**src/rtl/sobel_window_buffer_pkg.sv**
```systemverilog
// Shared types and constants for the gray/Sobel window buffer slice.
package sobel_window_buffer_pkg;

    localparam int MAX_PIXEL_BITS = 8;
    localparam int DEF_IMG_WIDTH  = 8;
    localparam int DEF_IMG_HEIGHT = 8;

    typedef enum logic [1:0] {
        IDLE   = 2'd0,
        FILL   = 2'd1,
        STREAM = 2'd2,
        DONE   = 2'd3
    } win_state_t;

    typedef logic [MAX_PIXEL_BITS-1:0] pixel_t;

    function automatic logic is_active(input win_state_t state);
        return (state == FILL) || (state == STREAM);
    endfunction

endpackage

```
**src/rtl/sobel_window_buffer_line_delay.sv**
```systemverilog
// Fixed-length shift register used as a one-line pixel delay.
module sobel_window_buffer_line_delay #(
    parameter int DEPTH = 8,
    parameter int WIDTH = 8
) (
    input  logic             clk,
    input  logic             rst,
    input  logic             shift_en,
    input  logic [WIDTH-1:0] din,
    output logic [WIDTH-1:0] dout
);

    logic [WIDTH-1:0] mem_r [DEPTH];

    // Shift one entry per enabled cycle; oldest entry falls out of the far end.
    always_ff @(posedge clk or posedge rst) begin
        if (rst) begin
            for (int i = 0; i < DEPTH; i++) begin
                mem_r[i] <= '0;
            end
        end else if (shift_en) begin
            mem_r[0] <= din;
            for (int i = 1; i < DEPTH; i++) begin
                mem_r[i] <= mem_r[i-1];
            end
        end
    end

    assign dout = mem_r[DEPTH-1];

endmodule

```
**src/rtl/sobel_window_buffer.sv**
```systemverilog
// Turns a raster gray-pixel stream into 3x3 neighbourhood windows for the Sobel kernel.
module sobel_window_buffer
    import sobel_window_buffer_pkg::*;
#(
    parameter int IMG_WIDTH  = DEF_IMG_WIDTH,
    parameter int IMG_HEIGHT = DEF_IMG_HEIGHT
) (
    input  logic                        clk_i,
    input  logic                        reset_i,
    input  logic                        start_i,
    input  logic                        px_rdy_i,
    input  logic [MAX_PIXEL_BITS-1:0]   in_pixel_i,
    output logic [9*MAX_PIXEL_BITS-1:0] window_o,
    output logic                        window_vld_o,
    output logic                        frame_done_o,
    output logic                        busy_o
);

    localparam int B     = MAX_PIXEL_BITS;
    localparam int COL_W = $clog2(IMG_WIDTH);
    localparam int ROW_W = $clog2(IMG_HEIGHT);

    localparam logic [COL_W-1:0] COL_LAST = COL_W'(IMG_WIDTH - 1);
    localparam logic [COL_W-1:0] COL_TWO  = COL_W'(2);
    localparam logic [COL_W-1:0] COL_ONE  = COL_W'(1);
    localparam logic [ROW_W-1:0] ROW_LAST = ROW_W'(IMG_HEIGHT - 1);
    localparam logic [ROW_W-1:0] ROW_TWO  = ROW_W'(2);
    localparam logic [ROW_W-1:0] ROW_ONE  = ROW_W'(1);

    win_state_t       state_r;
    win_state_t       state_next_s;
    logic [COL_W-1:0] col_cnt_r;
    logic [ROW_W-1:0] row_cnt_r;

    logic             accept_s;
    logic             last_in_row_s;
    logic             last_in_frame_s;
    logic             interior_s;
    logic             busy_next_s;
    logic             frame_done_next_s;

    pixel_t           lb0_out_s;
    pixel_t           lb1_out_s;
    // Columns c-2 (index 1) and c-1 (index 0); column c is the live tap of each row.
    pixel_t           top_r [2];
    pixel_t           mid_r [2];
    pixel_t           bot_r [2];

    logic [9*B-1:0]   window_next_s;
    logic [9*B-1:0]   window_r;
    logic             window_vld_r;
    logic             frame_done_r;
    logic             busy_r;

    // Acceptance qualifiers and position decodes for the pixel on the bus.
    always_comb begin
        accept_s        = px_rdy_i && is_active(state_r) && !start_i;
        last_in_row_s   = (col_cnt_r == COL_LAST);
        last_in_frame_s = last_in_row_s && (row_cnt_r == ROW_LAST);
        interior_s      = (row_cnt_r >= ROW_TWO) && (col_cnt_r >= COL_TWO);
    end

    // Frame state register.
    always_ff @(posedge clk_i or posedge reset_i) begin
        if (reset_i) begin
            state_r <= IDLE;
        end else begin
            state_r <= state_next_s;
        end
    end

    // Next-state logic; a start pulse always restarts the frame in FILL.
    always_comb begin
        state_next_s = state_r;
        case (state_r)
            IDLE: begin
                if (start_i) begin
                    state_next_s = FILL;
                end else begin
                    state_next_s = IDLE;
                end
            end
            FILL: begin
                if (start_i) begin
                    state_next_s = FILL;
                end else if (accept_s && last_in_row_s && (row_cnt_r == ROW_ONE)) begin
                    state_next_s = STREAM;
                end else begin
                    state_next_s = FILL;
                end
            end
            STREAM: begin
                if (start_i) begin
                    state_next_s = FILL;
                end else if (accept_s && last_in_frame_s) begin
                    state_next_s = DONE;
                end else begin
                    state_next_s = STREAM;
                end
            end
            DONE: begin
                if (start_i) begin
                    state_next_s = FILL;
                end else begin
                    state_next_s = IDLE;
                end
            end
            default: begin
                state_next_s = IDLE;
            end
        endcase
    end

    // Status outputs decoded from the next state so they can be registered.
    always_comb begin
        busy_next_s       = is_active(state_next_s);
        frame_done_next_s = (state_next_s == DONE);
    end

    // Registered status outputs, aligned with the state register.
    always_ff @(posedge clk_i or posedge reset_i) begin
        if (reset_i) begin
            busy_r       <= 1'b0;
            frame_done_r <= 1'b0;
        end else begin
            busy_r       <= busy_next_s;
            frame_done_r <= frame_done_next_s;
        end
    end

    // Raster position counters with explicit wrap.
    always_ff @(posedge clk_i or posedge reset_i) begin
        if (reset_i) begin
            col_cnt_r <= '0;
            row_cnt_r <= '0;
        end else if (start_i) begin
            col_cnt_r <= '0;
            row_cnt_r <= '0;
        end else if (accept_s) begin
            if (last_in_row_s) begin
                col_cnt_r <= '0;
                if (row_cnt_r == ROW_LAST) begin
                    row_cnt_r <= '0;
                end else begin
                    row_cnt_r <= row_cnt_r + ROW_W'(1);
                end
            end else begin
                col_cnt_r <= col_cnt_r + COL_ONE;
            end
        end
    end

    sobel_window_buffer_line_delay #(
        .DEPTH (IMG_WIDTH),
        .WIDTH (B)
    ) u_lb1 (
        .clk      (clk_i),
        .rst      (reset_i),
        .shift_en (accept_s),
        .din      (in_pixel_i),
        .dout     (lb1_out_s)
    );

    sobel_window_buffer_line_delay #(
        .DEPTH (IMG_WIDTH),
        .WIDTH (B)
    ) u_lb0 (
        .clk      (clk_i),
        .rst      (reset_i),
        .shift_en (accept_s),
        .din      (lb1_out_s),
        .dout     (lb0_out_s)
    );

    // Column history for the three window rows.
    always_ff @(posedge clk_i or posedge reset_i) begin
        if (reset_i) begin
            for (int i = 0; i < 2; i++) begin
                top_r[i] <= '0;
                mid_r[i] <= '0;
                bot_r[i] <= '0;
            end
        end else if (accept_s) begin
            top_r[1] <= top_r[0];
            mid_r[1] <= mid_r[0];
            bot_r[1] <= bot_r[0];
            top_r[0] <= lb0_out_s;
            mid_r[0] <= lb1_out_s;
            bot_r[0] <= in_pixel_i;
        end
    end

    // Assemble the window; w[0] is top-left, w[8] is the incoming pixel.
    always_comb begin
        window_next_s          = '0;
        window_next_s[0*B +: B] = top_r[1];
        window_next_s[1*B +: B] = top_r[0];
        window_next_s[2*B +: B] = lb0_out_s;
        window_next_s[3*B +: B] = mid_r[1];
        window_next_s[4*B +: B] = mid_r[0];
        window_next_s[5*B +: B] = lb1_out_s;
        window_next_s[6*B +: B] = bot_r[1];
        window_next_s[7*B +: B] = bot_r[0];
        window_next_s[8*B +: B] = in_pixel_i;
    end

    // Window register holds until the next interior pixel is accepted.
    always_ff @(posedge clk_i or posedge reset_i) begin
        if (reset_i) begin
            window_r     <= '0;
            window_vld_r <= 1'b0;
        end else begin
            window_vld_r <= accept_s && interior_s;
            if (accept_s && interior_s) begin
                window_r <= window_next_s;
            end
        end
    end

    assign window_o     = window_r;
    assign window_vld_o = window_vld_r;
    assign frame_done_o = frame_done_r;
    assign busy_o       = busy_r;

endmodule

```
**config.mk**
```make
export PLATFORM = ihp-sg13g2
export DESIGN_NAME = sobel_window_buffer
export DESIGN_NICKNAME = d
export VERILOG_FILES = /design/src/rtl/sobel_window_buffer_pkg.sv /design/src/rtl/sobel_window_buffer_line_delay.sv /design/src/rtl/sobel_window_buffer.sv
export SDC_FILE = /design/constraint.sdc
export NUM_CORES = 1
export LEC_CHECK = 0
export BUFFER_PORTS_ARGS = -buffer_cell sg13g2_buf_2
export CELL_PAD_IN_SITES_DETAIL_PLACEMENT = 0
export CELL_PAD_IN_SITES_GLOBAL_PLACEMENT = 1
export CORE_ASPECT_RATIO = 1.4
export CORE_UTILIZATION = 50
export DETAILED_ROUTE_END_ITERATION = 8
export GPL_TIMING_DRIVEN = 1
export PLACE_DENSITY = 0.79
export SYNTH_ARGS = -nofsm -noshare
export SYNTH_HDL_FRONTEND = slang
export SYNTH_SLANG_ARGS = --single-unit
```
**constraint.sdc**
```tcl
create_clock -name clk_i -period 6.3 [get_ports clk_i]
set_input_delay 0.315 -clock clk_i [delete_from_list [all_inputs] [get_ports clk_i]]
set_output_delay 0.315 -clock clk_i [all_outputs]
set_load 0.05 [all_outputs]
```
==> impl_metrics.py <==
metrics = {
    "status": {
        "status": "completed",
    },
    "clock_network": {
        "post_cts_resized": 0,
        "tritoncts": "done",
        "clock-sinks": 227,
        "hold_buffers": 0,
        "clockBufferDepth": 3,
        "cts-buffers-inserted": 38,
        "cts-root-buf": "buf_8",
        "post-cts-setup-buffers": 0,
        "clk_pin_slew_ns": 0.02,
        "htree_levels": 3,
        "clock_latency_ns": 0.28,
    },
    "placement": {
        "portBuffers": 86,
        "place.gp.congestion": 0.510,
        "dp_hpwl_um": 16000,
        "placed_area_um2": 16900,
    },
    "floorplanning": {
        "taps": 0,
        "initial_core_util_pct": 50.7,
        "core_area_um2": 32300,
        "dieHeight_um": 249,
        "rows": 56,
        "io_pins": 87,
        "die_area_um2": 46900,
        "die_w_um": 188,
    },
    "worst_setup_path": {
        "crit_type": "flip-flop to flip-flop",
        "crit_fanout": 8,
        "cp.arrival_ns": 2.18,
        "endpoint_kind": "flip-flop",
        "cp.required_ns": 6.46,
        "start_kind": "flip-flop",
    },
    "timing": {
        "setup_viol": 0,
        "final.min_clock_period_ns": 2.02,
        "worstMarginPinSlew_ns": 0.355,
        "relSlewSlack_pct": 85.8,
        "hold-worst-slack_ns": 0.239,
        "grt_setup_unrepaired": "no",
        "drv_fanout": 0,
        "hold_viol": 0,
        "fmax_mhz": 495,
        "slew_violations": 0,
        "fin_skew_ns": 0.00526,
        "final.period_utilization_pct": 32.1,
        "setup-tns-final_ns": 0,
    },
    "drt": {
        "vias_per_cell": 6.47,
        "drt_pass1_iterations": 4,
        "num_vias": 4471,
        "drc": 0,
        "drt-total-wl_um": 21700,
        "detail_route.wl_per_cell_um": 31.5,
        "drtIter0Drc": 186,
        "ant_nets": 0,
    },
    "grt": {
        "antenna_found_initial": 0,
        "grt_pass1_wl_um": 34700,
        "grt_pass1_vias": 4989,
        "grtUsageTotal_pct": 6.25,
        "grt-ovfl-total": 0,
        "grt_max_degree": 9,
    },
    "finish": {
        "layout_common_cells": "227 x dfrbpq_1, 220 x mux2_1, 86 x buf_2, 71 x buf_1, 33 x buf_16",
        "num-fill-cells": 1484,
        "final_common_cell": "dfrbpq_1",
        "final_nets": 701,
        "layout-drive-gt1-share_pct": 18.8,
        "area_delta_synth_final_pct": 13.2,
        "antenna_cells": 0,
        "finalInstanceArea_um2": 18600,
        "final_util_pct": 57.4,
    },
    "min_path": {
        "holdCritPathClass": "input port to flip-flop",
    },
    "logic_synthesis": {
        "synth_area_per_cell_um2": 31.5,
        "yosysWarnings": 1,
        "synth_cells": 521,
        "syn-num-nets": 533,
        "ys_types": 26,
        "yosysSeqAreaShare_pct": 67.9,
        "syn-cell-area_um2": 16400,
        "ys_seq_elements": 227,
    },
    "power_and_ir_drop": {
        "intPower_mw": 3.46,
        "clockPowerShare_pct": 31.3,
        "comb_power_share_pct": 6.2,
        "ir_drop_uv": 2080,
        "totalPowerFinal_mw": 4.08,
        "sequentialPowerShare_pct": 62.6,
        "switchingPower_mw": 0.618,
        "p_per_area_nw_per_um2": 220,
        "swShare_pct": 15.2,
        "cellLeakagePower_nw": 1020,
    },
    "run": {
        "cap_violations": 0,
    },
}
[cell families after synthesis]
logic type	synth area share (%)
multiplexers	24.4
flip-flops	67.9
buffers and inverters	5.16
AND/OR/NAND/NOR	2.01
XOR/XNOR	0.177
AO/OA/AOI/OAI	0.443
[cell type report]
class | instances | area, µm² | area share [%]
Sequential cell | 227 | 11100 | 59.9
Multi-Input combinational cell | 263 | 4420 | 23.8
Timing Repair Buffer | 157 | 1300 | 6.98
Clock buffer | 42 | 1710 | 9.21
Inverter | 2 | 10.9 | 0.0587
[power groups by stage]
stage,sequential [mW],clock [mW],combinational (mW)
after global placement,2.56,0,0.244
after CTS,2.56,1.29,0.254
final,2.55,1.28,0.251
after detailed placement,2.57,0,0.250
after floorplan,2.54,0,0.226
after global routing,2.58,1.34,0.277
[layer usage]
metal | global-route usage [%] | share of wire [%] | wire, µm
Metal3 | 9.22 | 42 | 9140
Metal4 | 0.0480 | 0.94 | 204
Metal5 | 0 | 0 | 0
Metal2 | 16.6 | 57 | 12400
[registers in the layout, summed over array words and instances, names as in the netlist, 2 cells and up]
name	cells
col_cnt_r	3
u_lb0.mem_r	56
u_lb1.mem_r	56
window_o	72
u_lb1.dout	8
top_r	16
row_cnt_r	3
state_r	2
u_lb0.dout	8
[worst max-delay path: stages (launching register included)]
cell	delay, ns
dfrbpq_1	0.20
xnor2_1	0.21
nor4_2	0.37
buf_1	0.20
buf_1	0.22
buf_1	0.24
buf_1	0.25
mux2_1	0.21
[path summary, 6_finish.rpt]
kind	cells after the start	slack (ns)	startpoint	to
worst max-delay path	7	4.28	state_r[0]$_DFF_PP0_	window_o[22]$_DFFE_PP0P_
worst min-delay path	2	0.24	in_pixel_i[1]	window_o[65]$_DFFE_PP0P_
worst max register to register	7	4.28	state_r[0]$_DFF_PP0_	window_o[22]$_DFFE_PP0P_
worst min register to register	1	0.31	u_lb0.mem_r[36]$_DFFE_PP0P_	u_lb0.mem_r[28]$_DFFE_PP0P_
max in group asynchronous	8	4.59	reset_i	u_lb1.mem_r[62]$_DFFE_PP0P_
min in group asynchronous	2	0.38	reset_i	u_lb1.mem_r[32]$_DFFE_PP0P_
[cells in the mapped netlist, drive strengths merged]
| cell | instances | area (µm²) |
|---|---|---|
| a21oi | 4 | 36.3 |
| and4 | 1 | 14.5 |
| buf | 29 | 835 |
| dfrbpq | 227 | 11100 |
| inv | 2 | 10.9 |
| mux2 | 220 | 3990 |
| nand2 | 2 | 14.5 |
| nand2b | 4 | 41.7 |
| nand3 | 2 | 18.1 |
| nand3b | 1 | 12.7 |
| nand4 | 5 | 54.4 |
| nor2 | 7 | 50.8 |
| nor2b | 5 | 45.4 |
| nor3 | 2 | 18.1 |
| nor4 | 2 | 32.7 |
| o21ai | 4 | 36.3 |
| or3 | 1 | 12.7 |
| or4 | 1 | 14.5 |
| xnor2 | 1 | 14.5 |
| xor2 | 1 | 14.5 |
[stage by stage]
stage / instances / setup WS [ns]
after floorplan: 521 / 1.94
after global placement: 649 / 4.22
after detailed placement: 649 / 4.15
after CTS: 691 / 4.24
after global routing: 691 / 4.11
final: 691 / 4.28
No activity file was read; power rests on OpenSTA's default activity.
